**src/rtl/mem_pkg.sv**
```systemverilog
// Shared types and default widths for the MEM-stage load/store sequencer.
package mem_pkg;

  localparam int DEF_ADDR_W = 22;
  localparam int DEF_DATA_W = 32;
  localparam int DEF_TAG_W  = 4;

  typedef enum logic [2:0] {
    ST_INIT,
    ST_IDLE,
    ST_ACCESS,
    ST_WAIT,
    ST_RESP
  } mem_state_t;

endpackage

```
**src/rtl/mem_init_seq.sv**
```systemverilog
// Address counter for the post-reset memory sweep (used only when MEM_INIT_EN is defined).
// Stops on the all-ones address without wrapping and raises o_done after that write.
module mem_init_seq #(
  parameter int ADDR_W = 22
) (
  input  logic              clk,
  input  logic              rst_n,
  input  logic              i_en,
  output logic [ADDR_W-1:0] o_addr,
  output logic              o_last,
  output logic              o_done
);

  logic [ADDR_W-1:0] r_count;
  logic              r_done;

  assign o_addr = r_count;
  assign o_last = i_en & (&r_count);
  assign o_done = r_done;

  // NOTE: sequential state uses non-blocking assignments so every flop samples pre-edge values.
  always_ff @(posedge clk or negedge rst_n) begin
    if (!rst_n) begin
      r_count <= '0;
      r_done  <= 1'b0;
    end else if (i_en) begin
      if (&r_count) r_done <= 1'b1;
      else          r_count <= r_count + ADDR_W'(1);
    end
  end

endmodule

```
**src/rtl/mem_access_unit.sv**
```systemverilog
// Load/store sequencer driving a single-port synchronous data memory.
// Define MEM_INIT_EN to add a post-reset sweep that writes mem[i] = i before accepting traffic.
module mem_access_unit
  import mem_pkg::*;
#(
  parameter int ADDR_W = DEF_ADDR_W,
  parameter int DATA_W = DEF_DATA_W,
  parameter int TAG_W  = DEF_TAG_W
) (
  input  logic              clk,
  input  logic              rst_n,
  input  logic              req_valid,
  output logic              req_ready,
  input  logic              req_we,
  input  logic [ADDR_W-1:0] req_addr,
  input  logic [DATA_W-1:0] req_wdata,
  input  logic [TAG_W-1:0]  req_tag,
  output logic              rsp_valid,
  input  logic              rsp_ready,
  output logic [DATA_W-1:0] rsp_rdata,
  output logic [TAG_W-1:0]  rsp_tag,
  output logic              mem_en,
  output logic              mem_we,
  output logic [ADDR_W-1:0] mem_addr,
  output logic [DATA_W-1:0] mem_wdata,
  input  logic [DATA_W-1:0] mem_rdata,
  output logic              init_done
);

  mem_state_t        r_state;
  mem_state_t        w_next;
  logic              r_req_ready;
  logic              r_rsp_valid;
  logic              r_mem_en;
  logic              r_mem_we;
  logic [ADDR_W-1:0] r_mem_addr;
  logic [DATA_W-1:0] r_mem_wdata;
  logic [TAG_W-1:0]  r_tag;
  logic [DATA_W-1:0] r_rdata;
  logic [TAG_W-1:0]  r_rsp_tag;

  logic              w_hs_req;
  logic              w_hs_rsp;
  logic              w_init_en;
  logic              w_init_last;
  logic [ADDR_W-1:0] w_init_addr;
  logic [DATA_W-1:0] w_init_data;

`ifdef MEM_INIT_EN
  localparam mem_state_t RST_STATE = ST_INIT;
  logic w_init_done;

  // The first INIT cycle after reset has mem_en low, so the counter only advances once writes are live.
  assign w_init_en = (r_state == ST_INIT) & r_mem_en;

  mem_init_seq #(.ADDR_W(ADDR_W)) u_init_seq (
    .clk    (clk),
    .rst_n  (rst_n),
    .i_en   (w_init_en),
    .o_addr (w_init_addr),
    .o_last (w_init_last),
    .o_done (w_init_done)
  );

  assign init_done = w_init_done;
`else
  localparam mem_state_t RST_STATE = ST_IDLE;

  assign w_init_en   = 1'b0;
  assign w_init_last = 1'b0;
  assign w_init_addr = '0;
  assign init_done   = 1'b1;
`endif

  assign w_init_data = DATA_W'(w_init_addr);
  assign w_hs_req    = req_valid & r_req_ready;
  assign w_hs_rsp    = r_rsp_valid & rsp_ready;

  // NOTE: w_next gets a default before the case so no path leaves it unassigned (no latch).
  always_comb begin
    w_next = r_state;
    unique case (r_state)
      ST_INIT:   if (w_init_last) w_next = ST_IDLE;
      ST_IDLE:   if (w_hs_req)    w_next = ST_ACCESS;
      ST_ACCESS: w_next = r_mem_we ? ST_IDLE : ST_WAIT;
      ST_WAIT:   w_next = ST_RESP;
      ST_RESP:   if (w_hs_rsp)    w_next = ST_IDLE;
      default:   w_next = RST_STATE;
    endcase
  end

  // Handshake/strobe outputs are registered from the next state so they are all low during reset.
  always_ff @(posedge clk or negedge rst_n) begin
    if (!rst_n) begin
      r_state     <= RST_STATE;
      r_req_ready <= 1'b0;
      r_rsp_valid <= 1'b0;
      r_mem_en    <= 1'b0;
      r_mem_we    <= 1'b0;
    end else begin
      r_state     <= w_next;
      r_req_ready <= (w_next == ST_IDLE);
      r_rsp_valid <= (w_next == ST_RESP);
      r_mem_en    <= (w_next == ST_ACCESS) || (w_next == ST_INIT);
      r_mem_we    <= ((w_next == ST_ACCESS) && req_we) || (w_next == ST_INIT);
    end
  end

  always_ff @(posedge clk or negedge rst_n) begin
    if (!rst_n) begin
      r_mem_addr  <= '0;
      r_mem_wdata <= '0;
      r_tag       <= '0;
      r_rdata     <= '0;
      r_rsp_tag   <= '0;
    end else begin
      if (w_hs_req) begin
        r_mem_addr  <= req_addr;
        r_mem_wdata <= req_wdata;
        r_tag       <= req_tag;
      end else if (w_init_en) begin
        r_mem_addr  <= w_init_addr;
        r_mem_wdata <= w_init_data;
      end
      if (r_state == ST_WAIT) begin
        r_rdata   <= mem_rdata;
        r_rsp_tag <= r_tag;
      end
    end
  end

  assign req_ready = r_req_ready;
  assign rsp_valid = r_rsp_valid;
  assign rsp_rdata = r_rdata;
  assign rsp_tag   = r_rsp_tag;
  assign mem_en    = r_mem_en;
  assign mem_we    = r_mem_we;
  assign mem_addr  = (r_state == ST_INIT) ? w_init_addr : r_mem_addr;
  assign mem_wdata = (r_state == ST_INIT) ? w_init_data : r_mem_wdata;

endmodule

```
**config.mk**
```make
export PLATFORM = ihp-sg13g2
export DESIGN_NAME = mem_access_unit
export DESIGN_NICKNAME = d
export VERILOG_FILES = /design/src/rtl/mem_pkg.sv /design/src/rtl/mem_init_seq.sv /design/src/rtl/mem_access_unit.sv
export SDC_FILE = /design/constraint.sdc
export NUM_CORES = 1
export LEC_CHECK = 0
export BUFFER_PORTS_ARGS = -buffer_cell sg13g2_buf_2
export CORE_UTILIZATION = 49
export CTS_CLUSTER_DIAMETER = 60
export DETAILED_ROUTE_END_ITERATION = 7
export PLACE_DENSITY = 0.8
export REMOVE_ABC_BUFFERS = 1
export SLEW_MARGIN = 20
export SYNTH_ARGS = -nofsm -noshare
export SYNTH_HDL_FRONTEND = slang
export SYNTH_SLANG_ARGS = --single-unit
```
**constraint.sdc**
```tcl
create_clock -name clk -period 0.92 [get_ports clk]
set_input_delay 0 -clock clk [delete_from_list [all_inputs] [get_ports clk]]
set_output_delay 0 -clock clk [all_outputs]
set_load 0.02 [all_outputs]
```
**ihp-sg13g2_excerpts/config.mk**
```make
# Excerpt of ihp-sg13g2/config.mk
# A value set with ?= is a default, which the design's own settings replace.
export DONT_USE_CELLS += \
sg13g2_lgcp_1 \
sg13g2_sighold \
sg13g2_slgcp_1 \
sg13g2_dfrbp_2
export IO_PLACER_V ?= Metal2
export IO_PLACER_H ?= Metal3
export CORE_MARGIN ?= 17.5
export PLACE_DENSITY ?= 0.65
export MIN_ROUTING_LAYER    ?= Metal2
export MAX_ROUTING_LAYER    ?= Metal5
```
**ihp-sg13g2_excerpts/tech.lef**
```lef
# Excerpt of ihp-sg13g2/lef/sg13g2_tech.lef
LAYER Metal1
  TYPE ROUTING ;
  DIRECTION HORIZONTAL ;
  PITCH 0.42 ;
  WIDTH 0.16 ;
END Metal1
LAYER Metal2
  TYPE ROUTING ;
  DIRECTION VERTICAL ;
  PITCH 0.48 ;
  WIDTH 0.20 ;
END Metal2
LAYER Metal3
  TYPE ROUTING ;
  DIRECTION HORIZONTAL ;
  PITCH 0.42 ;
  WIDTH 0.20 ;
END Metal3
LAYER Metal4
  TYPE ROUTING ;
  DIRECTION VERTICAL ;
  PITCH 0.48 ;
  WIDTH 0.20 ;
END Metal4
LAYER Metal5
  TYPE ROUTING ;
  DIRECTION HORIZONTAL ;
  PITCH 0.42 ;
  WIDTH 0.20 ;
END Metal5
# Excerpt of ihp-sg13g2/lef/sg13g2_stdcell.lef
SITE CoreSite
  CLASS CORE ;
  SIZE 0.48 BY 3.78 ;
END CoreSite
```
**ihp-sg13g2_excerpts/setRC.tcl**
```tcl
# Excerpt of ihp-sg13g2/setRC.tcl
# Resistance in kohm and capacitance in pF, per um of wire. Final timing uses extracted values instead.
set_layer_rc -layer Metal2 -resistance 2.53519E-03 -capacitance 1.69121E-04
set_layer_rc -layer Metal3 -resistance 1.54329E-03 -capacitance 1.82832E-04
set_layer_rc -layer Metal4 -resistance 6.31424E-04 -capacitance 1.66454E-04
set_layer_rc -layer Metal5 -resistance 6.84051E-04 -capacitance 8.57431E-05
set_wire_rc -signal -resistance 2.07259E-03 -capacitance 1.73072E-04
set_wire_rc -clock -resistance 2.48603E-03 -capacitance 1.44812E-04
```
**ihp-sg13g2_excerpts/cells.lib**
```liberty
/* Parts of the Liberty data used for synthesis and timing (excerpt, values as in the source).
   Cells: for some kinds of gate, the type with the most instances after synthesis of run 1. Some
   cells of the worst setup path after layout of run 1 are included. Some of that path's arcs have
   their delay table, with only the index points near the path's slews and loads. Other cells,
   attributes and tables are omitted. */
/* ihp-sg13g2/lib/sg13g2_stdcell_typ_1p20V_25C.lib */
library (sg13g2_stdcell_typ_1p20V_25C) {
  delay_model : table_lookup;
  capacitive_load_unit (1,pf);
  leakage_power_unit : "1pW";
  time_unit : "1ns";
  voltage_unit : "1V";
  input_threshold_pct_fall : 50;
  input_threshold_pct_rise : 50;
  nom_temperature : 25;
  nom_voltage : 1.2;
  output_threshold_pct_fall : 50;
  output_threshold_pct_rise : 50;
  slew_lower_threshold_pct_fall : 20;
  slew_lower_threshold_pct_rise : 20;
  slew_upper_threshold_pct_fall : 80;
  slew_upper_threshold_pct_rise : 80;
  operating_conditions (sg13g2_stdcell_typ_1p20V_25C) {
    process : 1;
    temperature : 25;
    voltage : 1.2;
  }
  lu_table_template (TIMING_DELAY_7x7ds1) {
    variable_1 : input_net_transition;
    variable_2 : total_output_net_capacitance;
  }
  cell (sg13g2_and2_1) {
    area : 9.072;
    cell_leakage_power : 137.61;
    pin (X) {
      direction : "output";
      function : "(A*B)";
      max_capacitance : 0.3;
      timing () {
        related_pin : "B";
        timing_sense : positive_unate;
        timing_type : combinational;
        cell_fall (TIMING_DELAY_7x7ds1) {
          index_1 ("0.0186, 0.0966, 0.174");
          index_2 ("0.001, 0.0234");
          values ( \
            "0.0614448, 0.117965", \
            "0.0973659, 0.155017", \
            "0.120862, 0.179861" \
          );
        }
      }
    }
    pin (A) {
      direction : "input";
      capacitance : 0.00254256;
    }
    pin (B) {
      direction : "input";
      capacitance : 0.00253612;
    }
  }
  cell (sg13g2_buf_2) {
    area : 9.072;
    pin (X) {
      direction : "output";
      function : "A";
      max_capacitance : 0.6;
      timing () {
        related_pin : "A";
        timing_sense : positive_unate;
        timing_type : combinational;
        cell_fall (TIMING_DELAY_7x7ds1) {
          index_1 ("0.0186, 0.0966");
          index_2 ("0.001, 0.0468");
          values ( \
            "0.0610477, 0.122568", \
            "0.0973287, 0.160149" \
          );
        }
      }
    }
    pin (A) {
      direction : "input";
      capacitance : 0.00261926;
    }
  }
  cell (sg13g2_buf_8) {
    area : 23.5872;
    cell_leakage_power : 692.69;
    pin (X) {
      direction : "output";
      function : "A";
      max_capacitance : 2.4;
      timing () {
        related_pin : "A";
        timing_sense : positive_unate;
        timing_type : combinational;
        cell_fall (TIMING_DELAY_7x7ds1) {
          index_1 ("0.0186, 0.0966, 0.174");
          index_2 ("0.001, 0.1872, 0.312");
          values ( \
            "0.0630408, 0.128584, 0.164302", \
            "0.100198, 0.166951, 0.202729", \
            "0.124937, 0.193854, 0.229647" \
          );
        }
      }
    }
    pin (A) {
      direction : "input";
      capacitance : 0.00856578;
    }
  }
  cell (sg13g2_dfrbpq_1) {
    area : 48.9888;
    cell_leakage_power : 510.516;
    pin (Q) {
      direction : "output";
      function : "IQ";
      max_capacitance : 0.3;
    }
    pin (CLK) {
      direction : "input";
      capacitance : 0.00276968;
    }
    pin (D) {
      direction : "input";
      capacitance : 0.00141962;
    }
    pin (RESET_B) {
      direction : "input";
      capacitance : 0.00508666;
    }
    ff (IQ,IQN) {
      clear : "RESET_B'";
      clocked_on : "CLK";
      next_state : "D";
    }
  }
  cell (sg13g2_dfrbpq_2) {
    area : 50.8032;
    pin (Q) {
      direction : "output";
      function : "IQ";
      max_capacitance : 0.6;
      timing () {
        related_pin : "CLK";
        timing_sense : non_unate;
        timing_type : rising_edge;
        cell_fall (TIMING_DELAY_7x7ds1) {
          index_1 ("0.0186, 0.0966");
          index_2 ("0.001, 0.0468, 0.078");
          values ( \
            "0.166796, 0.229169, 0.264228", \
            "0.204373, 0.266674, 0.301771" \
          );
        }
      }
    }
    pin (CLK) {
      direction : "input";
      capacitance : 0.00277906;
    }
    pin (D) {
      direction : "input";
      capacitance : 0.00142328;
    }
    pin (RESET_B) {
      direction : "input";
      capacitance : 0.00513072;
    }
    ff (IQ,IQN) {
      clear : "RESET_B'";
      clocked_on : "CLK";
      next_state : "D";
    }
  }
  cell (sg13g2_mux2_1) {
    area : 18.144;
    cell_leakage_power : 246.339;
    pin (X) {
      direction : "output";
      function : "(!S*A0)+(S*A1)";
      max_capacitance : 0.3;
    }
    pin (A0) {
      direction : "input";
      capacitance : 0.00278055;
    }
    pin (A1) {
      direction : "input";
      capacitance : 0.00288461;
    }
    pin (S) {
      direction : "input";
      capacitance : 0.00505031;
    }
  }
  cell (sg13g2_nand2_2) {
    area : 10.8864;
    pin (Y) {
      direction : "output";
      function : "!(A*B)";
      max_capacitance : 0.6;
      timing () {
        related_pin : "B";
        timing_sense : negative_unate;
        timing_type : combinational;
        cell_fall (TIMING_DELAY_7x7ds1) {
          index_1 ("0.0186, 0.0966");
          index_2 ("0.001, 0.0468, 0.078");
          values ( \
            "0.0335398, 0.133185, 0.199677", \
            "0.0573555, 0.170153, 0.237361" \
          );
        }
      }
    }
    pin (A) {
      direction : "input";
      capacitance : 0.00559162;
    }
    pin (B) {
      direction : "input";
      capacitance : 0.00571313;
    }
  }
  cell (sg13g2_nor2_2) {
    area : 10.8864;
    pin (Y) {
      direction : "output";
      function : "!(A+B)";
      max_capacitance : 0.3;
      timing () {
        related_pin : "A";
        timing_sense : negative_unate;
        timing_type : combinational;
        cell_rise (TIMING_DELAY_7x7ds1) {
          index_1 ("0.0186, 0.0966, 0.174");
          index_2 ("0.001, 0.0234, 0.039");
          values ( \
            "0.0393946, 0.106203, 0.15156", \
            "0.0627281, 0.136898, 0.183051", \
            "0.0745904, 0.16073, 0.209575" \
          );
        }
      }
    }
    pin (A) {
      direction : "input";
      capacitance : 0.00580332;
    }
    pin (B) {
      direction : "input";
      capacitance : 0.00560432;
    }
  }
}
```
Word level (Yosys, flattened, before mapping):

Cells that the tools add are included.

* flip-flop bits (word level): 101
* word-level logic and storage cells: 32

* eq/ne operators: 7
* reductions and logical operators: 5
* bitwise operators: 2
* multiplexer cells: 8

Operators by type and width (count)
* $mux 32: 2
* $mux 22: 2
* $pmux 3 s5: 1
* $eq 3x2->1 const B: 3
* $eq 3x1->1 const B: 2
* $eq 3x3->1 const B: 2
* $logic_not 3->1: 2
* $mux 3: 2
* $and 1x1->1: 2
* $logic_or 1x1->1: 2
* $mux 2: 1
* $logic_and 1x1->1: 1

Depth between registers and ports, before layout:

Gate-level depths: netlist of run 1.

* word-level depth: 6
* gate-level depth with buffers: 5
* gate-level depth less buffers: 3

Worst setup path after synthesis of run 1:

No wires, ideal clock.

* path type: register to register
* start: register rsp_valid (netlist name)
* end: register r_rdata[0] (netlist: rsp_rdata[0])
* arrival time: 732 ps
* stages on the path, launching flop included: 5
* clock period less this slack: 854 ps
* library setup time: 122 ps
* slack: 66 ps
* data required time: 798 ps
* path through: dfrbpq_1 > nor3_2 > buf_8 > buf_16 > mux2_1

RTL lines
* end signal: assignment: RTL line mem_access_unit.sv:126 `r_rdata <= mem_rdata;`
* end: declaration: RTL line mem_access_unit.sv:39 `logic [DATA_W-1:0] r_rdata;`

Cells and area after synthesis of run 1, for the excerpt's cell types:

Instances and area
* dfrbpq_1: count 100, area 4898.9 um^2
* mux2_1: count 87, area 1578.5 um^2
* and2_1: count 56, area 508.0 um^2
* buf_8: count 12, area 283.0 um^2
* other types (17): count 35, area 504.4 um^2
* all cells: count 290, area 7772.9 um^2

Worst setup path after layout of run 1, arc by arc:

Extracted parasitics: loads include the wires, and delays are computed at the effective capacitance, not at the whole load.

* path type: register to output
* launch clock arrival: 0.3255 ns

Arcs
* dfrbpq_2: pins CLK->Q, edges rise->fall, input wire delay 0.0000 ns, input transition 0.0356 ns, load 0.0114 pF, arc delay 0.1891 ns
* nor2_2: pins A->Y, edges fall->rise, input wire delay 0.0001 ns, input transition 0.0310 ns, load 0.0094 pF, arc delay 0.0686 ns
* nand2_2: pins B->Y, edges rise->fall, input wire delay 0.0001 ns, input transition 0.0563 ns, load 0.0229 pF, arc delay 0.0955 ns
* buf_8: pins A->X, edges fall->fall, input wire delay 0.0003 ns, input transition 0.0844 ns, load 0.0751 pF, arc delay 0.1205 ns
* buf_2: pins A->X, edges fall->fall, input wire delay 0.0008 ns, input transition 0.0438 ns, load 0.0122 pF, arc delay 0.0879 ns
* and2_1: pins B->X, edges fall->fall, input wire delay 0.0002 ns, input transition 0.0316 ns, load 0.0060 pF, arc delay 0.0800 ns
* buf_2: pins A->X, edges fall->fall, input wire delay 0.0001 ns, input transition 0.0290 ns, load 0.0246 pF, arc delay 0.0975 ns

* arrival time: 1.0664 ns
* data required time: 0.9200 ns
* slack: -0.1464 ns

==> results of run 1 <==
==> metrics by stage <==
step	setup WS (ps)	cell area (sq um)	power, uW	hold WS (ps)	TNS (ps)
after floorplan	-720	7320	12500	97.0	-85900
after global placement	37.2	9560	14600	186	0
after detailed placement	-193	9580	14800	190	-2460
after CTS	-186	12200	18500	48.4	-9490
after global routing	-220	12500	20000	50.3	-13690
final	-146	12500	19200	59.0	-8330
==> sequential cells by signal, indices dropped and copies added, names as in the netlist <==
register,flops
mem_en,1
mem_we,1
r_mem_addr,22
r_mem_wdata,32
r_state,2
r_tag,4
req_ready,1
rsp_rdata,32
rsp_tag,4
rsp_valid,1
==> worst max-delay path by stage <==
stage / from / to / slack [ps] / depth (start not counted)
3_5_place_dp: r_state[1] / rsp_rdata[15] / -190 / 6
4_1_cts: r_state[1] / mem_addr[6] / -190 / 6
2_1_floorplan: rsp_valid / rsp_rdata[13] / -720 / 2
3_3_place_gp: r_state[1] / rsp_rdata[18] / 40 / 5
5_1_grt: rsp_valid / mem_addr[18] / -220 / 6
6_report: rsp_valid / mem_wdata[20] / -150 / 6
==> layout make-up <==
type | count | area [sq um] | area share, %
sequential | 100 | 4910 | 39.2
multi-input combinational | 169 | 2430 | 19.4
inverter | 2 | 16.3 | 0.131
tie | 1 | 7.26 | 0.0580
timing repair buffer | 345 | 4690 | 37.5
clock inverter | 12 | 65.3 | 0.522
clock buffer | 17 | 392 | 3.13
==> Yosys cell counts <==
cell type,number,share of area (%)
a21oi_1,3,0.35
nor2_1,3,0.28
nand2b_1,1,0.12
inv_4,1,0.14
nand2_1,4,0.37
mux2_2,7,1.8
mux2_1,87,20
or2_1,2,0.23
o21ai_1,1,0.12
inv_1,1,0.070
nor3_2,1,0.21
tiehi,1,0.093
nor2b_1,2,0.23
buf_1,1,0.093
dfrbpq_1,100,63
nor3_1,1,0.12
buf_16,3,1.8
buf_8,12,3.6
buf_4,2,0.37
a22oi_1,1,0.14
and2_1,56,6.5
==> cells in the final DEF, fill, tap and decap left out, types with 2 or more instances in the layout <==
cell           netlist  routed
nand2_1              4       3
dfrbpq_2             0       4
and2_1              56      41
dlygate4sd3_1        0      93
buf_1                1      25
buf_8               12      71
dfrbpq_1           100      96
buf_4                2       5
buf_2                0     165
mux2_2               7       7
a21oi_1              3       3
buf_16               3       3
nor2_1               3       2
inv_1                1      13
or2_1                2       2
mux2_1              87      87
and2_2               0      15
nor2b_1              2       2
==> kinds of logic (layout without fill, tap and decap cells) <==
family | count (synthesis) | after routing | share of synthesized area (%)
mux | 94 | 94 | 22.1
compound gates | 5 | 5 | 0.606
simple gates | 70 | 70 | 8.10
other cells | 1 | 1 | 0.0934
buf+inv | 20 | 376 | 6.07
flops | 100 | 100 | 63.0
==> routing by layer <==
metal	GRT usage, %	part of all wire, %	vias to the layer above
Metal5	0	0	-
Metal4	0.175	4.2	0
Metal3	11.8	31	122
Metal2	32.5	65	1733
Metal1	-	-	1768
==> critical path: stages, from the launching register on <==
cell and delay (ps):
dfrbpq_2 190, nor2_2 70, nand2_2 100, buf_8 120, buf_2 90, and2_1 80, buf_2 100
==> power breakdown <==
part,total [uW],switching (uW),internal [uW]
Combinational,7190,2900,4290
Clock,2440,1090,1350
Sequential,9580,799,8780
Total,19200,4790,14400
==> timing repair <==
action / CTS / global route
hold endpoints to repair: 94 / 0
resized for setup: 54 / 41
setup buffers: 7 / 4
pin swaps: 17 / 1
hold buffers: 93 / 0
setup endpoints to repair: 70 / 89
==> flow_metrics.env, run 1 <==
export IMPL_drt_iter0_markers=239
export IMPL_fill_cells=452
export IMPL_final_util_pct=82.5
export IMPL_syn_inst=290
export IMPL_peakVddDrop_v=0.0309
export IMPL_r2r_start="r_state[1]"
export IMPL_fin_worst_skew_ps=2.93
export IMPL_chipHeight_um=161
export IMPL_required_ps=920
export IMPL_grt_start_max_net_pins=17
export IMPL_start_kind="flop"
export IMPL_violations="fanout limit, setup timing"
export IMPL_cp_max_fo=7
export IMPL_htreeDepth=4
export IMPL_core_area_sq_mm=0.0152
export IMPL_ys_warn_count=1
export IMPL_dp_cells=514
export IMPL_die_area_sq_mm=0.0259
export IMPL_ys_seq_area_share_pct=63.0
export IMPL_finalHoldViolCount=0
export IMPL_antenna_found_initial=0
export IMPL_antenna_cells=0
export IMPL_wirelength_mm=20.8
export IMPL_cts_tree="done"
export IMPL_max_freq_mhz=938
export IMPL_first_pass_iters=5
export IMPL_port_buffers=188
export IMPL_wl_metal2_mm=13.5
export IMPL_die_w_um=161
export IMPL_synth_cell_types=21
export IMPL_fin_crit_sh_pct=116
export IMPL_grt_pass1_vias=3733
export IMPL_dr_wl_metal3_mm=6.42
export IMPL_vias=3623
export IMPL_avgSynthCellArea_sq_um=26.8
export IMPL_powerDensity_mw_per_mm2=1540
export IMPL_reg2reg_depth=7
export IMPL_num_tap_cells=0
export IMPL_drv_cap=0
export IMPL_holdCritPathClass="in -> async"
export IMPL_drtAntennaViolNets=0
export IMPL_period_needed_ps=1070
export IMPL_routed_wl_metal4_um=876
export IMPL_cp_end_kind="output port"
export IMPL_final_cells=646
export IMPL_drc=0
export IMPL_pin_count=190
export IMPL_r2r_end="rsp_rdata[13]"
export IMPL_tightest_slew_ps=224
export IMPL_start_util_pct=51.3
export IMPL_slew_limit_headroom_pct=91.1
export IMPL_hpwl_mm=13.7
export IMPL_crit_type="reg -> out"
export IMPL_synthesis_area_sq_mm=0.00777
export IMPL_rsz0062_at_grt="yes"
export IMPL_finalWorstSetupSlack_ps=-146
export IMPL_setup_viol=78
export IMPL_nets=731
export IMPL_ys_ff_latch=100
export IMPL_cts_sinks=100
export IMPL_gp_congestion=0.515
export IMPL_grt_pass1_wl_mm=30.1
export IMPL_vias_per_cell=5.61
export IMPL_clock_latency_ps=330
export IMPL_grt_overflow_total=0
export IMPL_drive_gt1_share_pct=42.4
export IMPL_status="complete, but fails checks"
export IMPL_wl_per_cell_um=32.1
export IMPL_cts_buffer_depth=2
export IMPL_drv_fanout=1
export IMPL_arrival_ps=1070
export IMPL_cts_root_buffer="buf_4"
export IMPL_r2r_slack_ps=-90
export IMPL_track_usage_pct=10.5
export IMPL_report_final_slew_viol_count=0
export IMPL_area_growth_pct=60.9
export IMPL_leakage_uw=0.332
export IMPL_cts_buffers=17
export IMPL_path_clk_slew_ps=40
export IMPL_num_rows=32
(Power assumes the default switching activity.)
==> run 2: changes to the inputs <==
Settings changed: REMOVE_ABC_BUFFERS 1 to unset.
==> flow_metrics.env, run 2 (synthesis results as in run 1) <==
export IMPL_power_uw=18700
export IMPL_drv_cap=0
export IMPL_antenna_cells=0
export IMPL_cp_common_cell="buf_8"
export IMPL_grt_pass1_wl_mm=28.7
export IMPL_drive_gt1_share_pct=41.5
export IMPL_grt_start_max_net_pins=17
export IMPL_path_buf_inv=3
export IMPL_wirelength_mm=19.6
export IMPL_chipHeight_um=161
export IMPL_nets=723
export IMPL_track_usage_pct=10.1
export IMPL_fin_crit_sh_pct=115
export IMPL_wl_per_cell_um=30.8
export IMPL_drv_fanout=1
export IMPL_grt_overflow_total=0
export IMPL_start_util_pct=51.3
export IMPL_grt_use_metal4_pct=0.576
export IMPL_hpwl_mm=13.5
export IMPL_antenna_found_initial=0
export IMPL_syn_nets=385
export IMPL_slowest_delay_ps=190
export IMPL_tightest_slew_ps=239
export IMPL_cts_sinks=100
export IMPL_gp_congestion=0.525
export IMPL_first_pass_iters=4
export IMPL_arrival_ps=1050
export IMPL_num_tap_cells=0
export IMPL_setup_viol=89
export IMPL_placed_area_sq_mm=0.00954
export IMPL_slew_limit_headroom_pct=90.5
export IMPL_critPathTopFamily="buffers and inverters"
export IMPL_clock_latency_ps=330
export IMPL_grt_util_metal3_pct=12.3
export IMPL_dp_cells=510
export IMPL_cp_end_kind="output port"
export IMPL_num_rows=32
export IMPL_peakVddDrop_v=0.0186
export IMPL_busiest_layer="Metal2"
export IMPL_max_freq_mhz=949
export IMPL_cts_tree="done"
export IMPL_pin_count=190
export IMPL_finalWorstSetupSlack_ps=-134
export IMPL_finalHoldViolCount=0
export IMPL_port_buffers=188
export IMPL_area_growth_pct=57.2
export IMPL_dr_wl_metal3_mm=6.52
export IMPL_grt_pass1_vias=3707
export IMPL_powerDensity_mw_per_mm2=1530
export IMPL_layout_common_cells="buf_2 (169), dfrbpq_1 (98), dlygate4sd3_1 (93)"
export IMPL_drt_iter0_markers=224
export IMPL_crit_path_top_delay_cell="dfrbpq_2"
export IMPL_status="complete, but fails checks"
export IMPL_leakage_uw=0.334
export IMPL_die_area_sq_mm=0.0259
export IMPL_metal2_usage_pct=29.5
export IMPL_report_final_slew_viol_count=0
export IMPL_cts_root_buffer="buf_4"
export IMPL_die_w_um=161
export IMPL_final_setup_tns_ps=-7070
export IMPL_routed_wl_metal4_um=703
export IMPL_core_area_sq_mm=0.0152
export IMPL_final_cells=638
export IMPL_drtAntennaViolNets=0
export IMPL_final_common_cell="buf_2"
export IMPL_required_ps=920
export IMPL_holdCritPathClass="in -> async"
export IMPL_start_kind="flop"
export IMPL_wl_metal2_mm=12.4
export IMPL_period_needed_ps=1050
export IMPL_path_clk_slew_ps=40
export IMPL_cp_max_fo=8
export IMPL_vias=3404
export IMPL_fin_area_sq_mm=0.0122
export IMPL_crit_type="reg -> out"
export IMPL_fin_worst_skew_ps=4.84
export IMPL_worstPathCellList="nor2_2, nand2_2, buf_8, buf_8, and2_1, buf_8"
export IMPL_cts_buffer_depth=2
export IMPL_fill_cells=505
export IMPL_violations="fanout limit, setup timing"
export IMPL_rsz0062_at_grt="yes"
export IMPL_drc=0
export IMPL_htreeDepth=4
export IMPL_vias_per_cell=5.34
export IMPL_cts_buffers=17
## run 2: cell count changes in the layout (fill, tap and decap cells not counted), sizes merged
cell,delta
buf,-8
## run 2: power breakdown
group / switching (uW) / internal (uW)
logic: 2750 / 3990
clock network: 1060 / 1350
registers: 766 / 8770
## run 2: cell type report
| cell class | instances | area, sq um | area share [%] |
|---|---|---|---|
| clock buffer | 17 | 392 | 3.21 |
| inverter | 2 | 16.3 | 0.134 |
| multi-input combinational | 169 | 2430 | 19.9 |
| timing repair buffer | 337 | 4410 | 36.1 |
| clock inverter | 12 | 65.3 | 0.535 |
| sequential | 100 | 4900 | 40.1 |
| tie | 1 | 7.26 | 0.0594 |
## run 2: metal layers
layer / part of all wire (%) / vias up
Metal1: - / 1752
Metal2: 63 / 1580
Metal3: 33 / 68
Metal4: 3.6 / 4
Metal5: 0.0051 / -
## run 2: path summary, 6_finish.rpt
check	end	cells past startpoint	startpoint	slack (ps)
min	rsp_rdata[20]	2	rst_n	30
max	mem_wdata[29]	6	rsp_valid	-130
max in group asynchronous	r_mem_wdata[28]	3	rst_n	570
max reg2reg	rsp_rdata[16]	6	r_state[1]	-50
min reg2reg	rsp_rdata[6]	1	rsp_rdata[6]	320
min in group clk	r_mem_addr[21]	3	req_addr[21]	220
## run 2: timing repair
| item | 4_1_cts | 5_1_grt |
|---|---|---|
| endpoints found under the setup margin | 61 | 93 |
| setup buffers | 6 | 0 |
| cloned | 0 | 0 |
| hold buffers | 93 | 0 |
| endpoints found under the hold margin | 94 | 0 |
| gates resized for setup | 49 | 26 |
| pin swaps | 17 | 2 |
## run 2: stage by stage
step	worst slack [ps]	hold slack [ps]	util (%)
after global placement	18.1	187	63.0
final	-134	28.9	80.6
after detailed placement	-5.83	188	63.0
after floorplan	65.5	97.0	-
after CTS	-143	28.8	79.3
after global routing	-221	29.8	80.6
==> run 3: changes to the inputs <==
Settings changed: CELL_PAD_IN_SITES_DETAIL_PLACEMENT set to 1, CELL_PAD_IN_SITES_GLOBAL_PLACEMENT set to 2, CORE_UTILIZATION 49 to 34, TNS_END_PERCENT set to 1.
==> flow_metrics.env, run 3 (synthesis results as in run 1) <==
export IMPL_violations="fanout limit, setup timing"
export IMPL_path_clk_slew_ps=30
export IMPL_antenna_cells=0
export IMPL_setup_viol=87
export IMPL_arrival_ps=1060
export IMPL_chipHeight_um=186
export IMPL_combPwrFrac_pct=34.2
export IMPL_cts_buffers=17
export IMPL_report_final_slew_viol_count=0
export IMPL_cts_root_buffer="buf_8"
export IMPL_rsz0062_at_grt="yes"
export IMPL_period_needed_ps=1060
export IMPL_gp_congestion=0.538
export IMPL_vias=3266
export IMPL_cp_end_kind="output port"
export IMPL_num_tap_cells=0
export IMPL_num_rows=39
export IMPL_drv_fanout=1
export IMPL_start_kind="flop"
export IMPL_antenna_found_initial=0
export IMPL_drtAntennaViolNets=0
export IMPL_clock_latency_ps=290
export IMPL_fin_crit_sh_pct=115
export IMPL_power_frac_clock_pct=19.3
export IMPL_syn_nets=385
export IMPL_nets=729
export IMPL_register_area_sq_mm=0.00490
export IMPL_cts_tree="done"
export IMPL_first_pass_iters=4
export IMPL_core_area_sq_mm=0.0222
export IMPL_wl_per_cell_um=30.9
export IMPL_leakage_uw=0.684
export IMPL_peakVddDrop_v=0.0354
export IMPL_reg2reg_depth=10
export IMPL_hold_worst_slack_ps=257
export IMPL_hold_depth=3
export IMPL_track_usage_pct=7.58
export IMPL_p_int_uw=15600
export IMPL_final_util_pct=57.7
export IMPL_required_ps=920
export IMPL_seq_power_share_pct=46.5
export IMPL_area_growth_pct=64.9
export IMPL_slew_limit_headroom_pct=91.3
export IMPL_fin_worst_skew_ps=3.17
export IMPL_max_freq_mhz=944
export IMPL_start_util_pct=35.0
export IMPL_tightest_slew_ps=218
export IMPL_die_w_um=186
export IMPL_drv_cap=0
export IMPL_multi_input_area_sq_mm=0.00243
export IMPL_drt_iter0_markers=136
export IMPL_switching_share_pct=23.4
export IMPL_htreeDepth=4
export IMPL_drive_gt1_share_pct=41.6
export IMPL_hpwl_mm=13.6
export IMPL_crit_type="reg -> out"
export IMPL_fill_cells=1279
export IMPL_status="complete, but fails checks"
export IMPL_grt_pass1_wl_mm=29.0
export IMPL_finalHoldViolCount=0
export IMPL_placed_area_sq_mm=0.00965
export IMPL_drc=0
export IMPL_powerDensity_mw_per_mm2=1590
export IMPL_cts_buffer_depth=2
export IMPL_wirelength_mm=19.9
export IMPL_vias_per_cell=5.07
export IMPL_port_buffers=188
export IMPL_grt_pass1_vias=3813
export IMPL_cp_max_fo=7
export IMPL_die_area_sq_mm=0.0347
export IMPL_final_common_cell="buf_2"
export IMPL_grt_overflow_total=0
export IMPL_cts_sinks=100
export IMPL_layout_common_cells="buf_2 (162), dfrbpq_1 (98), dlygate4sd3_1 (94)"
export IMPL_grt_start_max_net_pins=17
export IMPL_fin_area_sq_mm=0.0128
export IMPL_pin_count=190
export IMPL_finalWorstSetupSlack_ps=-139
export IMPL_holdCritPathClass="in -> reg"
export IMPL_place_ws_ps=5.25
export IMPL_switchingPower_uw=4780
run 3: cell types whose count changed in the layout (fill, tap and decap cells not counted), sizes merged:
| cell | previous run | this run |
|---|---|---|
| buf | 261 | 266 |
| dlygate4sd3 | 93 | 94 |
run 3: final timing paths:
path	startpoint	to	slack (ps)
worst max-delay path	rsp_valid	mem_addr[19]	-140
worst min-delay path	mem_rdata[24]	rsp_rdata[24]	260
worst max register to register	rsp_valid	mem_en	-50
worst min register to register	r_mem_addr[2]	r_mem_addr[2]	310
max in group asynchronous	rst_n	r_mem_wdata[3]	290
min in group asynchronous	rst_n	rsp_rdata[20]	300
run 3: stage by stage:
| step | total power, uW | TNS [ps] | std cells |
|---|---|---|---|
| 2_1_floorplan | 12800 | 0 | 290 |
| 3_3_place_gp | 14800 | 0 | 510 |
| 3_5_place_dp | 14900 | 0 | 510 |
| 4_1_cts | 20100 | -8260 | 646 |
| 5_1_grt | 21300 | -12820 | 644 |
| 6_report | 20400 | -6480 | 644 |
run 3: final cells by class:
cell class                      count  area share (%)
Clock inverter                     12           0.509
Clock buffer                       17            5.84
Sequential cell                   100            38.2
Timing Repair Buffer              343            36.3
Multi-Input combinational cell    169            18.9
Tie cell                            1          0.0566
Inverter                            2           0.127
run 3: repair_timing:
action	in CTS	in global routing
hold buffers	94	0
endpoints found under the hold margin	96	0
setup buffers	13	0
gates resized for setup	49	24
cloned	0	0
setup endpoints to repair	56	108
pin swaps	19	2
run 3: worst max-delay path: stages (launching register included):
cell and delay (ps):
dfrbpq_2 180, nor2_2 80, nand2_2 120, buf_8 120
buf_8 80, and2_1 100, buf_8 90
run 3: per-layer routing:
metal | track usage (%) | vias to the layer above | routed length [um]
Metal1 | - | 1754 | -
Metal5 | 0 | - | 0
Metal3 | 11.5 | 11 | 8080
Metal2 | 19.7 | 1501 | 11800
Metal4 | 0 | 0 | 43
run 3: power by group through the flow:
stage | clock network, uW | logic, uW | registers, uW
floorplan | 0 | 3010 | 9790
global placement | 0 | 5260 | 9490
detailed placement | 0 | 5340 | 9520
CTS | 4030 | 6630 | 9480
global route | 4190 | 7420 | 9670
finish | 3940 | 6980 | 9490
